**src/rtl/jtdsp16_seq.sv**
```systemverilog
// jtdsp16_seq: JTDSP16 program sequencer with return stack, interrupts and zero-overhead do loop; define JTDSP16_SEQ_ERR_EN for sticky error flags
module jtdsp16_seq #(
  parameter int AW        = 16,
  parameter int SDEPTH    = 4,
  parameter int CW        = 7,
  parameter int NW        = 4,
  parameter int IRQ_VEC   = 1,
  parameter int ICALL_VEC = 2
) (
  input  logic                      clk,
  input  logic                      rst_n,
  input  logic                      cen,
  input  logic                      goto_ja,
  input  logic                      goto_pt,
  input  logic                      call_ja,
  input  logic                      call_pt,
  input  logic                      ret,
  input  logic                      iret,
  input  logic                      icall,
  input  logic                      ext_irq,
  input  logic                      shadow,
  input  logic                      post_inc,
  input  logic                      pt_load,
  input  logic [AW-1:0]             pt_din,
  input  logic                      do_start,
  input  logic [NW-1:0]             do_len,
  input  logic [CW-1:0]             do_cnt,
  input  logic [11:0]               i_field,
`ifdef JTDSP16_SEQ_ERR_EN
  output logic                      stk_ovf,
  output logic                      stk_unf,
  output logic                      loop_abort,
`endif
  output logic [AW-1:0]             rom_addr,
  output logic [AW-1:0]             pt,
  output logic                      loop_active,
  output logic [$clog2(SDEPTH):0]   stack_level
);
  localparam int SW = $clog2(SDEPTH);
  typedef enum logic {IDLE, ACTIVE} st_t;
  st_t st_q;
  logic [AW-1:0] pc_q, pi_q, pt_q, pc_d, pt_d, next_pc, lp_start_q, lp_end_q;
  logic [CW-1:0] rem_q;
  logic [SW-1:0] sp_q, sp_m1;
  logic [SW:0]   lvl_q;
  logic [AW-1:0] stk_q [SDEPTH];
  logic jmp, hi, push, pop, wrap, start, abort;
  assign rom_addr    = pc_q;
  assign pt          = pt_q;
  assign loop_active = st_q == ACTIVE;
  assign stack_level = lvl_q;
  // priority-resolved next pc, stack and loop events; ext_irq masks all lower-priority side effects
  always_comb begin
    next_pc = pc_q + 1'b1;
    sp_m1   = sp_q - 1'b1;
    jmp     = goto_ja | call_ja | goto_pt | call_pt | ret;
    hi      = ext_irq | icall | jmp | iret;
    push    = !ext_irq && !icall && (call_ja || (!goto_ja && call_pt));
    pop     = !ext_irq && !icall && !(goto_ja || call_ja || goto_pt || call_pt) && ret;
    abort   = st_q == ACTIVE && !ext_irq && !icall && jmp;
    wrap    = st_q == ACTIVE && pc_q == lp_end_q && !shadow && !hi;
    start   = st_q == IDLE && do_start && !ext_irq && do_len != '0 && do_cnt != '0;
    pc_d    = ext_irq               ? AW'(IRQ_VEC)                :
              icall                 ? AW'(ICALL_VEC)              :
              (goto_ja || call_ja)  ? {pc_q[AW-1:12], i_field}    :
              (goto_pt || call_pt)  ? pt_q                        :
              ret                   ? stk_q[sp_m1]                :
              iret                  ? pi_q                        :
              (wrap && rem_q > CW'(1)) ? lp_start_q               : next_pc;
    pt_d    = pt_load  ? pt_din :
              post_inc ? pt_q + {{(AW-12){i_field[11]}}, i_field} : pt_q;
  end
  // pc, interrupt return address and table pointer
  always_ff @(posedge clk or negedge rst_n) begin
    if (!rst_n) begin
      pc_q <= '0;
      pi_q <= '0;
      pt_q <= '0;
    end else if (cen) begin
      pc_q <= pc_d;
      pt_q <= pt_d;
      if (ext_irq) pi_q <= pc_q;
      else if (icall) pi_q <= next_pc;
    end
  end
  // return stack storage; contents need no reset
  always_ff @(posedge clk) begin
    if (cen && push) stk_q[sp_q] <= next_pc;
  end
  // circular stack pointer and saturating occupancy
  always_ff @(posedge clk or negedge rst_n) begin
    if (!rst_n) begin
      sp_q  <= '0;
      lvl_q <= '0;
`ifdef JTDSP16_SEQ_ERR_EN
      stk_ovf <= 1'b0;
      stk_unf <= 1'b0;
`endif
    end else if (cen) begin
      if (push) begin
        sp_q  <= sp_q + 1'b1;
        lvl_q <= lvl_q == (SW+1)'(SDEPTH) ? lvl_q : lvl_q + 1'b1;
      end else if (pop) begin
        sp_q  <= sp_m1;
        lvl_q <= lvl_q == '0 ? lvl_q : lvl_q - 1'b1;
      end
`ifdef JTDSP16_SEQ_ERR_EN
      if (push && lvl_q == (SW+1)'(SDEPTH)) stk_ovf <= 1'b1;
      if (pop && lvl_q == '0) stk_unf <= 1'b1;
`endif
    end
  end
  // do-loop FSM: latch bounds on start, count wraps, drop out on last pass or abort
  always_ff @(posedge clk or negedge rst_n) begin
    if (!rst_n) begin
      st_q       <= IDLE;
      lp_start_q <= '0;
      lp_end_q   <= '0;
      rem_q      <= '0;
`ifdef JTDSP16_SEQ_ERR_EN
      loop_abort <= 1'b0;
`endif
    end else if (cen) begin
      if (st_q == IDLE) begin
        if (start) begin
          st_q       <= ACTIVE;
          lp_start_q <= next_pc;
          lp_end_q   <= pc_q + AW'(do_len);
          rem_q      <= do_cnt;
        end
      end else if (abort) begin
        st_q <= IDLE;
      end else if (wrap) begin
        if (rem_q > CW'(1)) rem_q <= rem_q - 1'b1;
        else st_q <= IDLE;
      end
`ifdef JTDSP16_SEQ_ERR_EN
      if (abort) loop_abort <= 1'b1;
`endif
    end
  end
endmodule

```
**config.mk**
```make
export PLATFORM = ihp-sg13g2
export DESIGN_NAME = jtdsp16_seq
export DESIGN_NICKNAME = d
export VERILOG_FILES = /design/src/rtl/jtdsp16_seq.sv
export SDC_FILE = /design/constraint.sdc
export NUM_CORES = 1
export LEC_CHECK = 0
export ABC_AREA = 1
export BUFFER_PORTS_ARGS = -buffer_cell sg13g2_buf_2
export CAP_MARGIN = 20
export CORE_UTILIZATION = 44
export DETAILED_ROUTE_END_ITERATION = 12
export PLACE_DENSITY_LB_ADDON = 0.08
export SYNTH_ARGS = -nofsm -noshare
export SYNTH_HDL_FRONTEND = slang
export SYNTH_SLANG_ARGS = --single-unit
```
**constraint.sdc**
```tcl
create_clock -name clk -period 5 [get_ports clk]
set_input_delay 0 -clock clk [delete_from_list [all_inputs] [get_ports clk]]
set_output_delay 0 -clock clk [all_outputs]
set_load 0.01 [all_outputs]
```
* Word-level counts from Yosys, hierarchy flattened
Memory sizes are Yosys's and may differ from the RTL's. Index checks and enable logic that the tools add are counted. W data, S select, Z words.
Cells by class: magnitude comparators 1, bitwise logic cells 8, reduce and logical (&&, ||, !) cells 42, mux-type cells 29, $add $sub $neg 8, equal/unequal tests 8
Operators with widths (count):
- $mux W16 | 11
- $mux W7 | 5
- $logic_and A1 B1 Y1 | 17
- $add A16 B1 Y16 const B | 1
- $add A16 B16 Y16 | 1
- $add A16 B4 Y16 | 1
- $eq A16 B16 Y1 | 1
- $mux W3 | 4
- $reduce_and A2 Y1 | 4
- $reduce_bool A2 Y1 | 4
- $gt A7 B1 Y1 const B | 1
- $mux W1 | 7
- $or A1 B1 Y1 | 7
- $reduce_bool A7 Y1 | 1
- $sub A7 B1 Y7 const B | 1
- $logic_not A1 Y1 | 6
- $ne A2 B2 Y1 const B | 3
- $logic_or A1 B1 Y1 | 5
- $reduce_and A5 Y1 | 1
- $mux W2 | 2
- $ne A2 B1 Y1 const B | 2
- $reduce_and A4 Y1 | 1
- $reduce_bool A4 Y1 | 1
- $add A3 B1 Y3 const B | 1
- other kinds (8) | 8
Storage, ports and cells: memories 1, memory bits (writable) 64, bits in registers 93
Memory list:
- stk_q | depth 4, bits a word 16, rd ports 1, clocked after Yosys merged registers in 0, write ports 1, line 46 | logic [AW-1:0] stk_q [SDEPTH];

* Longest topological paths before layout
Gate-level depths: netlist (run 1).
word-level depth 16, gate-level depth with buffers 20

* Least setup slack after synthesis (run 1)
Ideal clock, no wire load.
path kind flip-flop to flip-flop, from reg pt_q[0], in the netlist pt[0], to reg pt_q[15], in the netlist pt[15], setup time 0.117 ns, arrival time 1.556 ns, setup slack 3.326 ns, cell stages (with the launch flop) 21, data required time 4.883 ns, path through dfrbpq_1 nand2_2 o21ai_1 nand2_2 nand2_2 nand2_2 nand3_1 nand3_1 nand2_2 nand3_1 nand2_2 nand3_1 nand2_2 nand4_1 nand2_2 nand3_1 nand2_1 nand2_2 nand3_1 nand2_1 nand2_2
Between the ends: longest elaborated chain between the ends 3
RTL lines:
- start, declared | line 42 | logic [AW-1:0] pc_q, pi_q, pt_q, pc_d, pt_d, next_pc, lp_start_q, lp_end_q;
- start signal, assigned | line 81 | pt_q <= pt_d;
- $add A16 B16 Y16 | line 71 | post_inc ? pt_q + {{(AW-12){i_field[11]}}, i_field} : pt_q;
- $mux W16 | line 71
- $mux W16 | line 70 | pt_d = pt_load ? pt_din :
No other way between the ends. The select of a mux whose other input is x is not followed. A chain may end at the register's enable or synchronous reset.

* Final worst setup path (run 1)
from reg pc_q[8], in the netlist rom_addr[8], to reg pc_q[1], in the netlist rom_addr[1]
Between the ends: longest elaborated chain between the ends 12
RTL lines:
- start, declared | line 42
- start signal, assigned | line 80 | pc_q <= pc_d;
- $eq A16 B16 Y1 | line 61 | wrap = st_q == ACTIVE && pc_q == lp_end_q && !shadow && !hi;
- $logic_and A1 B1 Y1 (3 in series) | line 61
- $logic_and A1 B1 Y1 | line 69 | (wrap && rem_q > CW'(1)) ? lp_start_q : next_pc;
- $mux W16 | line 69
- $mux W16 | line 68 | iret ? pi_q :
- $mux W16 | line 67 | ret ? stk_q[sp_m1] :
- $mux W16 | line 66 | (goto_pt || call_pt) ? pt_q :
- $mux W16 | line 65 | (goto_ja || call_ja) ? {pc_q[AW-1:12], i_field} :
- $mux W16 | line 64 | icall ? AW'(ICALL_VEC) :
- $mux W16 | line 63 | pc_d = ext_irq ? AW'(IRQ_VEC) :
No other way between the ends. The select of a mux whose other input is x is not followed.

==> results of run 1 <==
state kept, by name (all words and copies together), names as in the netlist:
register     flops
stk_q           64
lp_end_q        16
lp_start_q      16
pi_q            16
pt              16
rom_addr        16
rem_q            7
stack_level      3
sp_q             2
loop_active      1
where the power goes:
part	internal, mW	total [mW]	switching (mW)
Sequential	2.28	2.45	0.167
Clock	0.950	1.38	0.433
Combinational	0.392	0.943	0.551
Total	3.62	4.77	1.15
worst max-delay path by stage:
stage / end / slack (ns) / cells after the start
4_1_cts: rom_addr[1] / 2.52 / 15
2_1_floorplan: pt[15] / 3.33 / 20
6_report: rom_addr[1] / 2.46 / 15
3_3_place_gp: rom_addr[3] / 2.66 / 14
3_5_place_dp: rom_addr[3] / 2.68 / 14
5_1_grt: rom_addr[1] / 2.24 / 15
cell type report:
type	count	share of cell area, %
clock buffer	49	7.47
tie	64	2.31
multi-input combinational	808	37.4
clock inverter	3	0.0811
timing repair buffer	218	10.9
sequential	157	38.2
inverter	136	3.69
per-stage QoR:
stage                     cells  instance area, sq um  utilization [%]  total power [mW]
after global routing       1435                 20100             55.1              4.99
final                      1435                 20100             55.1              4.77
after CTS                  1435                 20100             55.1              4.78
after detailed placement   1334                 17800             48.8              3.36
after floorplan            1233                 17000                -              3.05
after global placement     1334                 17800             48.8              3.35
cell usage in the layout, fill, tap and decap left out:
master         instances
inv_1                137
and2_1                 2
buf_16                16
dfrbpq_1             157
a221oi_1               9
nand2_2               15
xnor2_1               27
nand3b_1              10
and3_1                 1
nor3_2                 1
nor2b_1                7
nor3_1                14
buf_1                 80
nand2b_1              21
tiehi                 64
mux2_1                25
nor4_1                11
buf_2                 89
a22oi_1               33
nand4_1               13
or2_2                  1
buf_8                 33
nand2_1              170
o21ai_1              149
a21o_1                12
nor2_1               114
a21oi_1              127
or2_1                  1
inv_2                  2
dlygate4sd3_1         49
nand3_1               31
xor2_1                14
tightest hold or removal path, cell delays in order:
cell     delay, ns
buf_2         0.09
buf_1         0.14
a21oi_1       0.09
o21ai_1       0.05
metal layers:
layer	GRT usage (%)	vias up	wire [um]
Metal1	-	4481	-
Metal2	23.3	3998	19500
Metal3	17.4	191	18900
Metal4	0.0584	8	1290
Metal5	0.0806	-	146
cell families after synthesis:
group	share of synthesized area [%]
AO/OA/AOI/OAI	19.0
XOR/XNOR	3.60
buffers and inverters	7.92
flip-flops	46.5
multiplexers	2.74
other	0.0439
AND/OR/NAND/NOR	20.2
==> key figures, run 1 <==
Run status
  – Outcome: finished, violations left
  – Failing checks: fanout limit

Placed design
  – Pre-CTS WS: 2.68 ns
  – Post-DP HPWL: ~30000 um
  – Port Buffers: 89
  – GPL Wtd Cong: 0.532

Global route
  – Grt total ovfl: 0
  – Pin count of the biggest net entering global routing: 17
  – GR Util All Layers: 10.1%
  – Vias in the first global route: 8946
  – Initial antenna violation count: 0
  – First-pass GRT wire length: 60600 um

Timing
  – Max-slew violations: 0
  – Setup TNS: 0 ns
  – Final Hold Slack: between 0.03 and 0.04 ns
  – Final WS setup: 2.46 ns
  – Hold Fails Final Rpt: 0
  – Tmin final: 2.54 ns
  – Max Clk Rate: 393 MHz
  – Slew headroom: 80.5%
  – Max-fanout violation count: 1
  – Setup Viol. Count Final: 0
  – Tightest Pin Transition: 0.488 ns
  – RSZ-0062 raised after global routing: false
  – Clk_skew: 0.00495 ns
  – Period utilization: 50.9%

Clocking
  – Post-CTS setup repair buffer count: 0
  – # hold bufs at CTS: 49
  – CTS tree: done
  – CTS root buf: buf_8
  – Reg clk slew, reported paths: 0.03 ns
  – Worst skew pair latency: 0.37 ns
  – # H-tree levels: 5
  – TritonCTS Sinks: 157
  – Max clock buf depth: 3
  – Post_cts resized: 0
  – Total CTS buffers: 49

Yosys
  – Cell variety after synth: 31
  – Post-synth top area share: between 40 and 50%
  – Post-Syn Area: around 17000 sq um
  – Cell taking the most area after synthesis: dfrbpq_1
  – Commonest cells in the netlist: 170 x nand2_1, 157 x dfrbpq_1, 149 x o21ai_1
  – Mapped Avg Cell Area: ~14 sq um
  – Main synth FF type: dfrbpq_1
  – Sequential area share after synthesis: 46.5%
  – Cells after Synth: roughly 1200
  – Synth area leaders: dfrbpq_1 46%, o21ai_1 8.2%, nand2_1 7.5%, a21oi_1 7.0%, nor2_1 5.0%
  – Yosys warnings: 1
  – Synthesized flop and latch total: between 150 and 200
  – Most frequent cell after synthesis: nand2_1

Drt
  – Drt wl/cell: 27.7 um
  – Routed WL: 39800 um
  – Vias per cell: just over 6
  – 1st-pass router iterations: 5
  – Routed Antenna Nets: 0
  – Iteration-0 DRC Markers: 459
  – Total vias in the final route: 8678
  – # DRC: 0

Worst setup path
  – Crit path capture type: flip-flop
  – Flop2flop setup slack: 2.46 ns
  – WP buf/inv: 2
  – Worst endpoint required time: 5.26 ns
  – Critical path arrival: ~2.8 ns
  – Worst setup startpoint: rom_addr[8]
  – Worst Path Max Fanout: 6
  – FF-to-FF path depth: 15
  – Top cell by count, worst path: o21ai_1
  – RR Endpoint: rom_addr[1]
  – Cell family with most CP delay: simple AND/OR/NAND/NOR gates
  – Worst flop-to-flop path startpoint: rom_addr[8]
  – CP max stage cell: dlygate4sd3_1
  – Kind of critical path: flip-flop to flip-flop
  – Worst path max stage delay: about 0.38 ns
  – CP Launch Type: flip-flop
  – CP cell instances: inv_1, nor2_1, nor4_1, nand4_1, nor3_1, nand3_1, nor2_1, a21oi_1, o21ai_1, nand3_1, o21ai_1, nand2_1, a21o_1, o21ai_1, dlygate4sd3_1

Worst hold path
  – Hold path cells: 4
  – Worst Hold End: pt[13]
  – Hold crit path type: input pin to flip-flop
  – Worst hold start: pt_load

Final layout
  – Layout fillers: 2088
  – Fraction of layout cells with a size suffix above 1: 10.9%
  – Nets: roughly 1500
  – Register area: 7690 sq um
  – Area growth from synthesis to layout: 21.8%
  – Multi-input gate area: between 7000 and 8000 sq um
  – Inserted Diodes: 0

Die
  – Die Y-Extent: 229 um
  – Starting Density: 45.3%
  – I/O pin count: 90
  – Tap Cells: 0
  – Die W: 229 um
  – Num rows: 50
  – Die ar.: 52400 sq um
  – Core area: 36600 sq um

Power
  – VDD IR max: between 4 and 5 mV
  – Power per cell area: 237 nW/um^2
  – Leakage: 1140 nW

Flow run
  – Maxcap violations: 0
Power figures use the tool's default switching activity.
==> inputs of run 2 (changes only) <==
ABC_AREA = 0   (was 1)
clock period = 2.1 ns   (was 5 ns; I/O delays follow)
==> run 2 against run 1 <==
  * The run still ends with fanout limit unresolved
  * Via count decreased by 5.2%
  * Sequential share of layout area down 0.77 points
  * Clock-buffer cell count unchanged
  * Critical path type unchanged
==> key figures, run 2 <==
Run status
  – Outcome: finished, violations left
  – Failing checks: fanout limit

Clocking
  – TritonCTS Sinks: 157
  – Worst skew pair latency: about 0.37 ns
  – Reg clk slew, reported paths: ~0.030 ns
  – # H-tree levels: 5
  – Max clock buf depth: 3
  – CTS root buf: buf_8
  – CTS tree: done
  – Total CTS buffers: 49

Yosys
  – Yosys warnings: 1
  – Most frequent cell after synthesis: o21ai_1
  – Main synth FF type: dfrbpq_1
  – Synth area leaders: dfrbpq_1 45%, o21ai_1 9.6%, nand2_1 7.3%, xnor2_1 5.2%, mux4_1 3.6%
  – Commonest cells in the netlist: 180 x o21ai_1, 171 x nand2_1, 157 x dfrbpq_1
  – Synthesized flop and latch total: approximately 160
  – Cell variety after synth: 38
  – Post-synth top area share: a little under half
  – Sequential area share after synthesis: 45.3%
  – Cell taking the most area after synthesis: dfrbpq_1
  – Post-Syn Area: 17000 sq um
  – Cells after Synth: 1068
  – Mapped Avg Cell Area: 15.9 sq um

Global route
  – Grt total ovfl: 0
  – Pin count of the biggest net entering global routing: 17
  – Initial antenna violation count: 0
  – Vias in the first global route: 8468
  – GR Util All Layers: 9.08%
  – First-pass GRT wire length: 57100 um

Drt
  – Total vias in the final route: 8227
  – WL Metal4: 704 um
  – Drt wl/cell: 26.8 um
  – DRT Metal2 WL: 18600 um
  – # DRC: 0
  – Vias per cell: 6.02
  – Routed WL: 36700 um
  – 1st-pass router iterations: 4
  – WL Metal3: 17400 um
  – Iteration-0 DRC Markers: 451
  – Routed Antenna Nets: 0

Placed design
  – Placed cell count: 1254
  – Post-DP HPWL: 28400 um
  – Pre-CTS WS: roughly 0.15 ns
  – Port Buffers: 89
  – GPL Wtd Cong: 0.521
  – Dpl cell area: 18100 sq um

Die
  – Die W: ~230 um
  – Die Y-Extent: 232 um
  – Starting Density: 45.0%
  – I/O pin count: 90
  – Tap Cells: 0
  – Num rows: 51
  – Die ar.: 53600 sq um
  – Core area: 37800 sq um

Flow run
  – Maxcap violations: 0

Worst setup path
  – Kind of critical path: flip-flop to flip-flop
  – CP max stage cell: dlygate4sd3_1
  – Cell family with most CP delay: simple AND/OR/NAND/NOR gates
  – Critical Path Stages: 10
  – CP Launch Type: flip-flop
  – Critical path arrival: 2.27 ns
  – Worst path max stage delay: 0.41 ns
  – FF-to-FF path depth: 10
  – WP buf/inv: 2
  – Worst Path Max Fanout: 8
  – CP cell instances: xnor2_1, nand4_1, nor4_2, nand3_1, buf_4, o21ai_1, nand2b_1, a221oi_1, dlygate4sd3_1, o21ai_1
  – Crit path capture type: flip-flop
  – Top cell by count, worst path: o21ai_1
  – Worst endpoint required time: 2.35 ns

Final layout
  – Flip-flop count of the largest register after layout: 64
  – Inserted Diodes: 0
  – Non-filler cells, final: 1367
  – Layout fillers: 2106
  – Fraction of layout cells with a size suffix above 1: 11.6%
  – Commonest non-fill, non-tap cell in the layout: o21ai_1
  – Design Area, Final: 20600 sq um
  – Top reg by flops: stk_q
  – Area growth from synthesis to layout: 21.0%
  – Most frequent cells in the layout: 180 x o21ai_1, 171 x nand2_1, 156 x dfrbpq_1, 130 x buf_1, 96 x buf_2
  – Nets: 1420

Power
  – Power per cell area: 529 nW/um^2
  – Power Total: 10.9 mW
  – Leakage: 1200 nW
  – VDD IR max: roughly 20 mV

Timing
  – Tmin final: 2.02 ns
  – Max Clk Rate: 496 MHz
  – Final WS setup: 0.0832 ns
  – Max-slew violations: 0
  – Setup TNS: 0 ns
  – RSZ-0062 raised after global routing: true
  – Period utilization: a little over nine tenths
  – Slew headroom: between 70 and 80%
  – Setup Viol. Count Final: 0
  – Clk_skew: 0.00735 ns
  – Tightest Pin Transition: 0.610 ns
  – Max-fanout violation count: 1
  – Hold Fails Final Rpt: 0

Worst hold path
  – Hold path cells: 6
  – Hold crit path type: input pin to flip-flop
run 2: changes by cell type after synthesis, moves of 14 or more:
| cell | change |
|---|---|
| a21oi_1 | -86 |
| and2_1 | +15 |
| buf_8 | +19 |
| inv_1 | -102 |
| mux2_1 | -14 |
| mux4_1 | +16 |
| nor2_1 | -35 |
| o21ai_1 | +31 |
| xnor2_1 | +34 |
run 2: cell type report:
class | instances | area (sq um) | share of cell area [%]
clock buffer | 49 | 1500 | 7.31
clock inverter | 3 | 16.3 | 0.0794
inverter | 33 | 181 | 0.882
multi-input combinational | 776 | 7930 | 38.6
sequential | 157 | 7690 | 37.4
tie | 64 | 464 | 2.26
timing repair buffer | 285 | 2770 | 13.5
run 2: layer usage:
metal,global-route usage (%),vias to the layer above,share of wire [%]
Metal5,0,-,0
Metal4,0.137,0,1.9
Metal3,15.5,117,47
Metal2,21.3,3782,51
Metal1,-,4328,-
run 2: worst paths after layout:
| kind | endpoint | slack [ns] | startpoint |
|---|---|---|---|
| min in group asynchronous | lp_start_q[9] | 0.29 | rst_n |
| max reg2reg | rom_addr[0] | 0.08 | rom_addr[1] |
| max in group asynchronous | pt[13] | 1.23 | rst_n |
| min | sp_q[1] | 0.06 | call_ja |
| max | rom_addr[0] | 0.08 | rom_addr[1] |
| min reg2reg | lp_start_q[15] | 0.28 | lp_start_q[15] |
run 2: kinds of logic (layout without fill, tap and decap cells):
family | after synthesis | count (layout) | synth area share [%]
XOR/XNOR | 81 | 81 | 6.92
AND/OR/NAND/NOR | 393 | 393 | 19.3
multiplexers | 27 | 27 | 4.76
flip-flops | 157 | 157 | 45.3
other | 1 | 64 | 0.0427
buffers and inverters | 134 | 370 | 8.04
AO/OA/AOI/OAI | 275 | 275 | 15.7
run 2: worst min-delay path, delay by kind of cell:
kind                      cells  cell delay (ns)
AOI/OAI and AO/OA             1             0.04
xor gates and xnor gates      2             0.14
buffers and inverters         1             0.06
and+or+nand+nor               2             0.15
run 2: per-stage QoR:
stage	hold slack, ns	utilization (%)
final	0.0603	54.5
after global routing	0.0577	54.5
after CTS	0.0401	54.4
after detailed placement	0.196	47.9
after global placement	0.197	47.9
after floorplan	0.0970	-
run 2: report_power, final:
group          total (mW)  switching (mW)  internal, mW
clock                3.31            1.05          2.26
sequential           5.44           0.386          5.05
combinational        2.14            1.05          1.09
run 2: what timing repair did:
item	CTS	global route
hold buffers	57	0
gates resized for setup	0	1
hold endpoints to repair	45	0
setup endpoints to repair	0	9
setup buffers	0	4
